==> src/rtl/axis_decimator_pkg.sv <==
// rtl/axis_decimator_pkg.sv - shared constants for the AXI-Stream decimator
package axis_decimator_pkg;

  localparam int BUS_WIDTH_DEFAULT = 2;
  localparam int DATA_WIDTH        = BUS_WIDTH_DEFAULT * 8;
  localparam int RATE_PASS         = 1;
  localparam int DROP_CNT_W        = 32;

  // The group counter never exceeds R_eff-1, so the rate width is enough.
  function automatic int cnt_width(input int rate_width);
    return rate_width;
  endfunction

endpackage

==> src/rtl/axis_decimator_skid.sv <==
// rtl/axis_decimator_skid.sv - output register plus one-entry skid buffer
// Ready is registered: it is the inverse of next-cycle skid occupancy.
module axis_decimator_skid
  import axis_decimator_pkg::*;
#(
  parameter int DW = DATA_WIDTH
) (
  input  logic          clk_i,
  input  logic          rst_ni,
  input  logic [DW-1:0] in_tdata_i,
  input  logic          in_tvalid_i,
  output logic          in_tready_o,
  output logic [DW-1:0] out_tdata_o,
  output logic          out_tvalid_o,
  input  logic          out_tready_i
);

  logic [DW-1:0] out_data_q, out_data_d;
  logic [DW-1:0] skid_data_q, skid_data_d;
  logic          out_valid_q, out_valid_d;
  logic          skid_valid_q, skid_valid_d;
  logic          ready_q, ready_d;
  logic          push, pop;

  assign push = in_tvalid_i & ready_q;
  assign pop  = out_valid_q & out_tready_i;

  always_comb begin
    out_data_d   = out_data_q;
    out_valid_d  = out_valid_q;
    skid_data_d  = skid_data_q;
    skid_valid_d = skid_valid_q;
    // ready_q is low whenever the skid holds data, so push and skid refill never collide
    if (pop && skid_valid_q) begin
      out_data_d   = skid_data_q;
      skid_valid_d = 1'b0;
    end else if (push && (!out_valid_q || pop)) begin
      out_data_d  = in_tdata_i;
      out_valid_d = 1'b1;
    end else if (push) begin
      skid_data_d  = in_tdata_i;
      skid_valid_d = 1'b1;
    end else if (pop) begin
      out_valid_d = 1'b0;
    end
    ready_d = ~skid_valid_d;
  end

  always_ff @(posedge clk_i or negedge rst_ni) begin
    if (!rst_ni) begin
      out_data_q   <= '0;
      out_valid_q  <= 1'b0;
      skid_data_q  <= '0;
      skid_valid_q <= 1'b0;
      ready_q      <= 1'b0;
    end else begin
      out_data_q   <= out_data_d;
      out_valid_q  <= out_valid_d;
      skid_data_q  <= skid_data_d;
      skid_valid_q <= skid_valid_d;
      ready_q      <= ready_d;
    end
  end

  assign in_tready_o  = ready_q;
  assign out_tdata_o  = out_data_q;
  assign out_tvalid_o = out_valid_q;

endmodule

==> src/rtl/axis_decimator.sv <==
// rtl/axis_decimator.sv - keeps the last beat of every R accepted beats
// Optional drop counter port enabled by AXIS_DECIMATOR_COUNT_EN.
module axis_decimator
  import axis_decimator_pkg::*;
#(
  parameter int BUS_WIDTH  = BUS_WIDTH_DEFAULT,
  parameter int RATE_WIDTH = 8
) (
  input  logic                   aclk,
  input  logic                   arstn,
  input  logic [RATE_WIDTH-1:0]  rate,
  input  logic [BUS_WIDTH*8-1:0] s_axis_tdata,
  input  logic                   s_axis_tvalid,
  output logic                   s_axis_tready,
  output logic [BUS_WIDTH*8-1:0] m_axis_tdata,
  output logic                   m_axis_tvalid,
  input  logic                   m_axis_tready
`ifdef AXIS_DECIMATOR_COUNT_EN
  ,
  output logic [DROP_CNT_W-1:0]  drop_count
`endif
);

  localparam int DW = BUS_WIDTH * 8;
  localparam int CW = cnt_width(RATE_WIDTH);

  logic [CW-1:0]         cnt_q, cnt_d;
  logic [RATE_WIDTH-1:0] rate_q, rate_d;
  logic [RATE_WIDTH-1:0] rate_eff, rate_cur;
  logic                  skid_tready;
  logic                  accept, last_of_group, keep;

  assign rate_eff = (rate == '0) ? RATE_WIDTH'(RATE_PASS) : rate;
  // The first beat of a group uses the live rate; later beats use the latched one
  assign rate_cur      = (cnt_q == '0) ? rate_eff : rate_q;
  assign accept        = s_axis_tvalid & skid_tready;
  assign last_of_group = (cnt_q == CW'(rate_cur - RATE_WIDTH'(1)));
  assign keep          = accept & last_of_group;

  always_comb begin
    cnt_d  = cnt_q;
    rate_d = rate_q;
    if (accept) begin
      if (cnt_q == '0) begin
        rate_d = rate_eff;
      end
      cnt_d = last_of_group ? '0 : cnt_q + CW'(1);
    end
  end

  always_ff @(posedge aclk or negedge arstn) begin
    if (!arstn) begin
      cnt_q  <= '0;
      rate_q <= RATE_WIDTH'(RATE_PASS);
    end else begin
      cnt_q  <= cnt_d;
      rate_q <= rate_d;
    end
  end

  axis_decimator_skid #(
    .DW(DW)
  ) u_skid (
    .clk_i       (aclk),
    .rst_ni      (arstn),
    .in_tdata_i  (s_axis_tdata),
    .in_tvalid_i (keep),
    .in_tready_o (skid_tready),
    .out_tdata_o (m_axis_tdata),
    .out_tvalid_o(m_axis_tvalid),
    .out_tready_i(m_axis_tready)
  );

  assign s_axis_tready = skid_tready;

`ifdef AXIS_DECIMATOR_COUNT_EN
  logic [DROP_CNT_W-1:0] drop_q, drop_d;

  always_comb begin
    drop_d = drop_q;
    if (accept && !last_of_group && (drop_q != '1)) begin
      drop_d = drop_q + DROP_CNT_W'(1);
    end
  end

  always_ff @(posedge aclk or negedge arstn) begin
    if (!arstn) begin
      drop_q <= '0;
    end else begin
      drop_q <= drop_d;
    end
  end

  assign drop_count = drop_q;
`endif

endmodule
==> config.mk <==
export PLATFORM = ihp-sg13g2
export DESIGN_NAME = axis_decimator
export DESIGN_NICKNAME = d
export VERILOG_FILES = /design/src/rtl/axis_decimator_pkg.sv /design/src/rtl/axis_decimator_skid.sv /design/src/rtl/axis_decimator.sv
export SDC_FILE = /design/constraint.sdc
export NUM_CORES = 1
export LEC_CHECK = 0
export BUFFER_PORTS_ARGS = -buffer_cell sg13g2_buf_1
export CAP_MARGIN = 20
export CORE_MARGIN = 17
export CORE_UTILIZATION = 58
export CTS_CLUSTER_SIZE = 8
export DETAILED_ROUTE_END_ITERATION = 10
export HOLD_SLACK_MARGIN = 0.1
export PLACE_DENSITY_LB_ADDON = 0.3
export SYNTH_ARGS = -nofsm -noshare
export SYNTH_HDL_FRONTEND = slang
export SYNTH_SLANG_ARGS = --single-unit
==> constraint.sdc <==
create_clock -name aclk -period 2 [get_ports aclk]
set_input_delay 0.3 -clock aclk [delete_from_list [all_inputs] [get_ports aclk]]
set_output_delay 0.3 -clock aclk [all_outputs]
set_load 0.02 [all_outputs]
# After elaboration in Yosys (flattened, before gate mapping)
# Cells that the tools add are included.
dict set report totals {
  ff_bits 51
  input_bits 28
  out_inout_bits 18
  wordCells 39
}
dict set report op_classes {
  n_addsub 2
  eq_ne 2
  n_mux 11
  bitwise_logic 7
  n_reduce_logical 10
}
# op count
set op_table {}
lappend op_table {{two-way mux 16 bit} 2}
lappend op_table {{two-way mux 8 bit} 3}
lappend op_table {{zero test 8 bit} 2}
lappend op_table {{adder 8 x 1 -> 8 bit (second input constant)} 1}
lappend op_table {{equality test 8 bit} 1}
lappend op_table {{subtractor 8 x 1 -> 8 bit (second input constant)} 1}
lappend op_table {{two-way mux 1 bit} 6}
lappend op_table {{AND reduction 3 bit} 2}
lappend op_table {{bitwise AND 1 bit} 4}
lappend op_table {{nonzero test 2 bit} 2}
lappend op_table {{inverter 1 bit} 3}
lappend op_table {{logical AND 1 bit} 2}
lappend op_table {{!= test 2 bit (second input constant)} 1}
lappend op_table {{zero test 1 bit} 1}
lappend op_table {{logical OR 1 bit} 1}

# Logic depth before layout (Yosys ltp)
# Gate-level depths: netlist of the first run.
dict set report depth {
  word_depth 11
  mapped_depth 11
  mapped_depth_nobuf 8
}

# Hierarchy
# From an unflattened synthesis of the first run, not the netlist that was laid out.
dict set report hier_totals {
  hier_cells 241
  hier_area_um2 5049.4
}
# module instances cells_per_inst area_each_um2 seq_area_each_um2
set modules_own_cells {}
lappend modules_own_cells {axis_decimator_skid 1 101 2834.1 1714.6}
lappend modules_own_cells {axis_decimator 1 140 2215.3 783.8}

# Least setup slack after synthesis of the first run
# OpenSTA, ideal clock, no wires.
dict set report synth_path {
  path_type {flip-flop to flip-flop}
  from {register cnt_q[2]}
  to {register u_skid.skid_data_q[0]}
  setup_ns 0.118
  arrival_ns 1.736
  t_required_ns 1.882
  path_slack_ns 0.147
  stages_incl_launch_ff 12
  path_buffers 3
  synth_period_minus_slack_ns 1.853
  path_cell_list {dfrbpq_1 > or4_1 > nor2_2 > mux2_2 > xor2_1 > a21o_1 > nand4_1 > buf_2 > or4_1 > buf_4 > buf_8 > mux2_1}
}
dict set report synth_between {
  elab_chain_len 9
}
# element line_no
set synth_rtl {}
lappend synth_rtl {{start: declaration} axis_decimator.sv:27} ;# logic [CW-1:0] cnt_q, cnt_d;
lappend synth_rtl {{start signal: assignment} axis_decimator.sv:56} ;# cnt_q <= cnt_d;
lappend synth_rtl {{zero test 8 bit} axis_decimator.sv:35} ;# assign rate_cur = (cnt_q == '0) ? rate_eff : rate_q;
lappend synth_rtl {{two-way mux 8 bit} --}
lappend synth_rtl {{subtractor 8 x 1 -> 8 bit} axis_decimator.sv:37} ;# assign last_of_group = (cnt_q == CW'(rate_cur - RATE_WIDTH'(1)));
lappend synth_rtl {{equality test 8 bit (*)} axis_decimator.sv:37}
lappend synth_rtl {{bitwise AND 1 bit (*)} axis_decimator.sv:38} ;# assign keep = accept & last_of_group;
lappend synth_rtl {{bitwise AND 1 bit (*)} axis_decimator_skid.sv:25} ;# assign push = in_tvalid_i & ready_q;
lappend synth_rtl {{logical AND 1 bit} axis_decimator_skid.sv:37} ;# end else if (push && (!out_valid_q || pop)) begin
lappend synth_rtl {{inverter 1 bit (no source line)} --}
lappend synth_rtl {{AND reduction 3 bit (no source line) (*)} --}
lappend synth_rtl {{end signal: assignment} axis_decimator_skid.sv:59} ;# skid_data_q <= skid_data_d;
lappend synth_rtl {{end: declaration} axis_decimator_skid.sv:19} ;# logic [DW-1:0] skid_data_q, skid_data_d;
# Every way passes the cells marked *; elsewhere a longest branch is shown, timed or not.
# A chain may end at the register's enable or synchronous reset.

# Worst setup path in the final report of the first run
dict set report layout_path {
  from {register cnt_q[3]}
  to {register u_skid.out_data_q[14] (netlist: u_skid.out_tdata_o[14])}
}
dict set report layout_between {
  elab_chain_len 8
}
# element line_no
set layout_rtl {}
lappend layout_rtl {{zero test 8 bit} axis_decimator.sv:35}
lappend layout_rtl {{two-way mux 8 bit} --}
lappend layout_rtl {{subtractor 8 x 1 -> 8 bit} axis_decimator.sv:37}
lappend layout_rtl {{equality test 8 bit (*)} axis_decimator.sv:37}
lappend layout_rtl {{bitwise AND 1 bit (*)} axis_decimator.sv:38}
lappend layout_rtl {{bitwise AND 1 bit (*)} axis_decimator_skid.sv:25}
lappend layout_rtl {{logical AND 1 bit (*)} axis_decimator_skid.sv:37}
lappend layout_rtl {{nonzero test 2 bit (no source line) (*)} --}
lappend layout_rtl {{end signal: assignment} axis_decimator_skid.sv:57} ;# out_data_q <= out_data_d;
lappend layout_rtl {{end: declaration} axis_decimator_skid.sv:18} ;# logic [DW-1:0] out_data_q, out_data_d;
# Marked as above.

==> results of run 1 <==
[layout make-up]
class / instances / area, sq um / share of cell area, %
clock inverter: 5 / 27.2 / 0.439
clock buffer: 9 / 131 / 2.11
multi-input combinational: 244 / 2740 / 44.3
timing repair buffer: 97 / 738 / 11.9
sequential: 51 / 2500 / 40.4
inverter: 10 / 54.4 / 0.879
[where the power goes]
group	total (mW)	switching, mW	internal, mW
clock	0.399	0.225	0.174
sequential	1.52	0.0792	1.45
combinational	0.454	0.258	0.196
total	2.38	0.562	1.82
[metal layers]
layer	vias up	track usage (%)	part of all wire, %
Metal5	-	0	0
Metal4	0	0.192	4.2
Metal3	94	12.5	42
Metal2	1270	22.9	54
Metal1	1413	-	-
[placed cells by master (no fill, tap or decap), types with 12 or more instances in the layout]
cell / instances
buf_1: 87
dfrbpq_1: 50
a21oi_1: 39
nand3_1: 38
mux2_1: 30
or4_1: 20
nand4_1: 19
and2_1: 17
inv_1: 15
nor2_1: 12
buf_4: 12
[how the worst max path moves through the flow]
| stage | end | slack (ns) | depth (start not counted) |
|---|---|---|---|
| floorplan | u_skid.skid_data_q[0]$_DFFE_PN0P_ | 0.15 | 11 |
| global placement | u_skid.skid_data_q[8]$_DFFE_PN0P_ | 0.10 | 10 |
| detailed placement | u_skid.out_tdata_o[14]$_DFFE_PN0P_ | 0.06 | 11 |
| CTS | u_skid.out_tdata_o[14]$_DFFE_PN0P_ | 0.05 | 10 |
| global route | u_skid.out_tdata_o[0]$_DFFE_PN0P_ | -0.02 | 11 |
| finish | u_skid.out_tdata_o[14]$_DFFE_PN0P_ | 0.08 | 11 |
[logic make-up (layout without fill, tap and decap cells)]
group	after synthesis	in the layout	share of synthesized area (%)
AOI/OAI and AO/OA	55	55	9.70
xor gates and xnor gates	10	10	2.66
buffers and inverters	30	121	4.12
DFF	51	51	45.8
muxes	31	31	10.3
and+or+nand+nor	148	148	27.4
[stage by stage]
stage,instances,setup WS [ns],utilization [%]
floorplan,325,0.147,-
global placement,393,0.101,65.1
detailed placement,393,0.0603,65.1
CTS,407,0.0512,66.8
global route,416,-0.0182,67.9
finish,416,0.0850,67.9
[flip-flops by register name (all words and copies together) (netlist names)]
| name | flops |
|---|---|
| u_skid.skid_valid_q | 1 |
| u_skid.out_tdata_o | 16 |
| cnt_q | 8 |
| rate_q | 8 |
| u_skid.in_tready_o | 1 |
| u_skid.out_tvalid_o | 1 |
| u_skid.skid_data_q | 16 |
[repair_timing]
item / CTS / global route
endpoints found under the setup margin: 0 / 42
hold buffers: 0 / 0
gates resized for setup: 0 / 7
setup buffers: 0 / 9
==> flow_summary.json, run 1 <==
{
  "grt_max_degree": 9,
  "drv_fanout": 0,
  "fmax_ghz": 0.522,
  "holdCritPathClass": "input pin to flip-flop",
  "syn-instance-count": 325,
  "cts_tree": "built",
  "crit_path_max_incr_delay_ns": 0.25,
  "r2r-start": "cnt_q[3]$_DFFE_PN0P_",
  "status": "finished clean",
  "dr_wl_metal3_mm": 4.47,
  "vias": 2777,
  "worstHoldStart": "s_axis_tdata[12]",
  "fin_skew_ns": 0.00890,
  "slowest_stage": "or4_1",
  "tns_ns": 0,
  "first_pass_iters": 4,
  "final_nets": 441,
  "ff2ff_path_depth": 11,
  "placementRows": 25,
  "total_leakage_power_nw": 215,
  "peakVddDrop_uv": 3700,
  "grt_pass1_wl_mm": 17.0,
  "start_kind": "flip-flop",
  "core_sq_mm": 0.00912,
  "synth_seq_cells": 51,
  "hold_viol": 0,
  "cp_max_fo": 8,
  "synth.top_cell.area_share_pct": 45.8,
  "clkSinkCount": 51,
  "fp.dieH_um": 131,
  "cts_buffer_depth": 2,
  "initial_utilization_pct": 59.9,
  "port_buffers": 45,
  "cp_data_arrival_time_ns": 2.01,
  "holdWs_ns": 0.271,
  "fill_cells": 445,
  "worstSkewPairLatency_ns": 0.23,
  "clk_pin_slew_worst_paths_ns": 0.05,
  "cap_violations": 0,
  "area_growth_pct": 13.4,
  "worst_slew_pin_slew_ns": 0.343,
  "setup_violations": 0,
  "synth.most_common_cell": "dfrbpq_1",
  "synth_cell_types": 32,
  "place_hpwl_mm": 8.30,
  "cts_buffers": 9,
  "wirelength_mm": 10.7,
  "power.density_mw_per_mm2": 384,
  "critPathRequiredTime_ns": 2.10,
  "worstHoldPathCells": 2,
  "synth.area.top_cells": "dfrbpq_1, mux2_1, a21oi_1, nand3_1, or4_1",
  "clock-root-buffer": "buf_4",
  "critPathKind": "flip-flop to flip-flop",
  "synth_ff_type": "dfrbpq_1",
  "holdPathEnd": "u_skid.skid_data_q[12]$_DFFE_PN0P_",
  "cp-startpoint": "cnt_q[3]$_DFFE_PN0P_",
  "drtAntennaViolNets": 0,
  "gp_congestion": 0.485,
  "min_period_over_period_pct": 95.8,
  "drt_iter0_markers": 196,
  "fin_crit_ns": 1.92,
  "grt_pass1_vias": 2697,
  "syn_nets": 353,
  "wl_metal2_mm": 5.76,
  "worst-path-buf-inv": 3,
  "cp_top_family": "simple AND/OR/NAND/NOR gates",
  "max-slew-margin-rel_pct": 86.3,
  "grt_usage_pct": 8.57,
  "metal4_length_um": 449,
  "finish.instance_area_sq_mm": 0.00619,
  "place_area_sq_mm": 0.00594,
  "cts_htree_levels": 3,
  "crit_chain": "or4_1 > buf_1 > nor3_1 > a22oi_1 > mux2_1 > a221oi_1 > nand2b_2 > buf_2 > buf_1 > or4_1 > nand4_1",
  "r2r_slack_ns": 0.08,
  "ys_seq_area_share_pct": 45.8,
  "syn_area_sq_mm": 0.00546,
  "drc": 0,
  "r2r-end": "u_skid.out_tdata_o[14]$_DFFE_PN0P_",
  "tap-cell-count": 0,
  "endpoint_kind": "flip-flop",
  "boundaryPins": 46,
  "syn_area_per_cell_sq_um": 16.8,
  "antenna_cells": 0,
  "ys_top_cells_by_count": "dfrbpq_1, a21oi_1, nand3_1, mux2_1, or4_1",
  "routed_via_density": 6.68,
  "dieArea_sq_mm": 0.0172,
  "drive_above_1_share_pct": 6.73,
  "antenna_found_initial": 0,
  "die_x_um": 131,
  "synth_top_cell_by_area": "dfrbpq_1",
  "grt-ovfl-total": 0,
  "p_total_mw": 2.38,
  "report.final.slew_viol_count": 0,
  "wl_per_cell_um": 25.7,
  "yosysWarningCount": 1
}
Power figures use the tool's default switching activity.
==> run 2: changes to the inputs <==
--- a/config.mk
+++ b/config.mk
@@ -5,10 +5,11 @@
 export SDC_FILE = /design/constraint.sdc
 export NUM_CORES = 1
 export LEC_CHECK = 0
+export ABC_AREA = 1
 export BUFFER_PORTS_ARGS = -buffer_cell sg13g2_buf_1
 export CAP_MARGIN = 20
 export CORE_MARGIN = 17
-export CORE_UTILIZATION = 58
+export CORE_UTILIZATION = 57
 export CTS_CLUSTER_SIZE = 8
 export DETAILED_ROUTE_END_ITERATION = 10
 export HOLD_SLACK_MARGIN = 0.1
==> flow_summary.json, run 2 <==
{
  "syn_nets": 373,
  "die_x_um": 126,
  "finish.instance_area_sq_mm": 0.00595,
  "grt_usage_pct": 7.79,
  "netSwitchingFraction_pct": 26.3,
  "drtAntennaViolNets": 0,
  "start_kind": "flip-flop",
  "place_hpwl_mm": 6.81,
  "gp_congestion": 0.499,
  "wl_per_cell_um": 20.6,
  "vias": 2528,
  "drt_iter0_markers": 156,
  "ys_seq_area_share_pct": 51.6,
  "report.final.slew_viol_count": 0,
  "syn-instance-count": 345,
  "p_clk_share_pct": 13.6,
  "cap_violations": 0,
  "grt-ovfl-total": 0,
  "fin_skew_ns": 0.00541,
  "wirelength_mm": 9.22,
  "cp_max_fo": 8,
  "netSwitchingPower_mw": 0.754,
  "fmax_ghz": 0.513,
  "ys_top_cells_by_count": "nand2_1, dfrbpq_1, nor2_1, inv_1, nand3_1",
  "fp.dieH_um": 126,
  "placementRows": 23,
  "syn_area_per_cell_sq_um": 14.0,
  "combPwrFrac_pct": 25.5,
  "grt_max_degree": 9,
  "seq_power_share_pct": 60.9,
  "synth_cell_types": 21,
  "hold_viol": 0,
  "drc": 0,
  "cts_buffer_depth": 2,
  "synth.top_cell.area_share_pct": 51.6,
  "area_growth_pct": 22.8,
  "syn_area_sq_mm": 0.00485,
  "max-slew-margin-rel_pct": 87.0,
  "final_common_cell": "buf_1",
  "synth.area.top_cells": "dfrbpq_1, nand2_1, nor2_1, nand3_1, a21oi_1",
  "worstSkewPairLatency_ns": 0.23,
  "first_pass_iters": 4,
  "synth.most_common_cell": "nand2_1",
  "worst_slew_pin_slew_ns": 0.326,
  "endpoint_kind": "flip-flop",
  "synth_seq_cells": 51,
  "clock-root-buffer": "buf_4",
  "drv_fanout": 0,
  "place_area_sq_mm": 0.00533,
  "cts_buffers": 9,
  "holdCritPathClass": "input pin to flip-flop",
  "initial_utilization_pct": 60.8,
  "grt_pass1_vias": 2410,
  "status": "finished clean",
  "critPathRequiredTime_ns": 2.10,
  "fin_crit_ns": 1.95,
  "synth_ff_type": "dfrbpq_1",
  "antenna_found_initial": 0,
  "yosysWarningCount": 1,
  "routed_via_density": 5.66,
  "grt_pass1_wl_mm": 14.0,
  "tns_ns": 0,
  "antenna_cells": 0,
  "clkSinkCount": 51,
  "boundaryPins": 46,
  "tap-cell-count": 0,
  "total_leakage_power_nw": 164,
  "final_nets": 472,
  "drive_above_1_share_pct": 15.7,
  "most-common-layout-cells": "buf_1, nand2_1, dfrbpq_1",
  "synth_top_cell_by_area": "dfrbpq_1",
  "critPathKind": "flip-flop to flip-flop",
  "min_period_over_period_pct": 97.4,
  "peakVddDrop_uv": 4510,
  "cp_data_arrival_time_ns": 2.05,
  "rsz0062_at_grt": "yes",
  "core_sq_mm": 0.00797,
  "power.density_mw_per_mm2": 482,
  "dieArea_sq_mm": 0.0159,
  "setup_violations": 0,
  "cts_tree": "built",
  "clk_pin_slew_worst_paths_ns": 0.05,
  "cts_htree_levels": 3,
  "p_int_mw": 2.12,
  "port_buffers": 45
}
==> run 2: changes by cell type in the layout (fill, tap and decap cells not counted), sizes merged, moves of 17 or more <==
cell	previous run	this run
mux2	31	1
and2	17	0
nand2	12	94
nor2	14	49
or4	20	0
inv	15	40
nand4	19	2
==> run 2: cell type report <==
cell class / instances / area [sq um]
clock buffers: 9 / 131
multi-input cells: 247 / 2160
inverters: 35 / 192
clock inverters: 5 / 27.2
flip-flops and latches: 51 / 2510
fillers: 360 / 2020
repair buffers: 100 / 927
==> run 2: logic make-up after synthesis <==
| group | count (synthesis) | share of synthesized area, % |
|---|---|---|
| buffers and inverters | 47 | 6.07 |
| muxes | 1 | 0.374 |
| DFF | 51 | 51.6 |
| xor gates and xnor gates | 3 | 0.899 |
| AOI/OAI and AO/OA | 47 | 8.87 |
| and+or+nand+nor | 196 | 32.2 |
==> run 2: routing by layer <==
layer   global-route usage (%)  wire length [um]  share of wire, %
Metal5                       0                 0                 0
Metal4                       0               283               3.1
Metal3                    12.3              4030                44
Metal2                    19.7              4910                53
==> run 2: critical path, stage by stage, from the launching register on <==
cell      delay (ns)
dfrbpq_2        0.20
nor2_2          0.08
nand2_2         0.06
nor2_2          0.14
nand2b_2        0.10
nand2_2         0.07
nand3_1         0.14
nor2_2          0.11
nand3_1         0.09
buf_4           0.10
o21ai_1         0.11
nand2_1         0.09
nand2_2         0.04
nand2_2         0.09
nor2_2          0.09
buf_8           0.11
buf_8           0.09
nand2_1         0.05
o21ai_1         0.05
==> run 2: final timing paths <==
| kind | startpoint | end | slack (ns) | cells past startpoint |
|---|---|---|---|---|
| max | cnt_q[0]$_DFFE_PN0P_ | u_skid.skid_data_q[13]$_DFFE_PN0P_ | 0.05 | 18 |
| min | s_axis_tdata[0] | u_skid.skid_data_q[0]$_DFFE_PN0P_ | 0.24 | 3 |
| max reg2reg | cnt_q[0]$_DFFE_PN0P_ | u_skid.skid_data_q[13]$_DFFE_PN0P_ | 0.05 | 18 |
| min reg2reg | u_skid.out_tdata_o[7]$_DFFE_PN0P_ | u_skid.out_tdata_o[7]$_DFFE_PN0P_ | 0.29 | 2 |
| max in group asynchronous | arstn | rate_q[4]$_DFFE_PN0P_ | 1.10 | 3 |
| min in group asynchronous | arstn | u_skid.skid_data_q[1]$_DFFE_PN0P_ | 0.39 | 1 |
==> run 2: metrics by stage <==
step | util [%] | setup WS (ns) | power [mW] | instances | hold slack (ns)
floorplan | - | 0.300 | 2.18 | 345 | 0.276
global placement | 66.9 | 0.0155 | 2.37 | 413 | 0.273
detailed placement | 66.9 | -0.0608 | 2.40 | 413 | 0.278
CTS | 69.4 | 0.00319 | 2.79 | 431 | 0.230
global route | 74.7 | -0.0985 | 3.04 | 447 | 0.215
finish | 74.7 | 0.0511 | 2.87 | 447 | 0.239
==> run 2: repair_timing <==
action                     CTS  global route
hold buffers                 0             0
pin swaps                    2            13
setup endpoints to repair   30            42
gates resized for setup      2            57
setup buffers                4            16
==> run 2: power groups by stage <==
stage	registers, mW	logic [mW]	clock network [mW]
2_1_floorplan	1.79	0.390	0
3_3_place_gp	1.74	0.634	0
3_5_place_dp	1.75	0.648	0
4_1_cts	1.73	0.654	0.403
5_1_grt	1.77	0.827	0.448
6_report	1.75	0.732	0.391
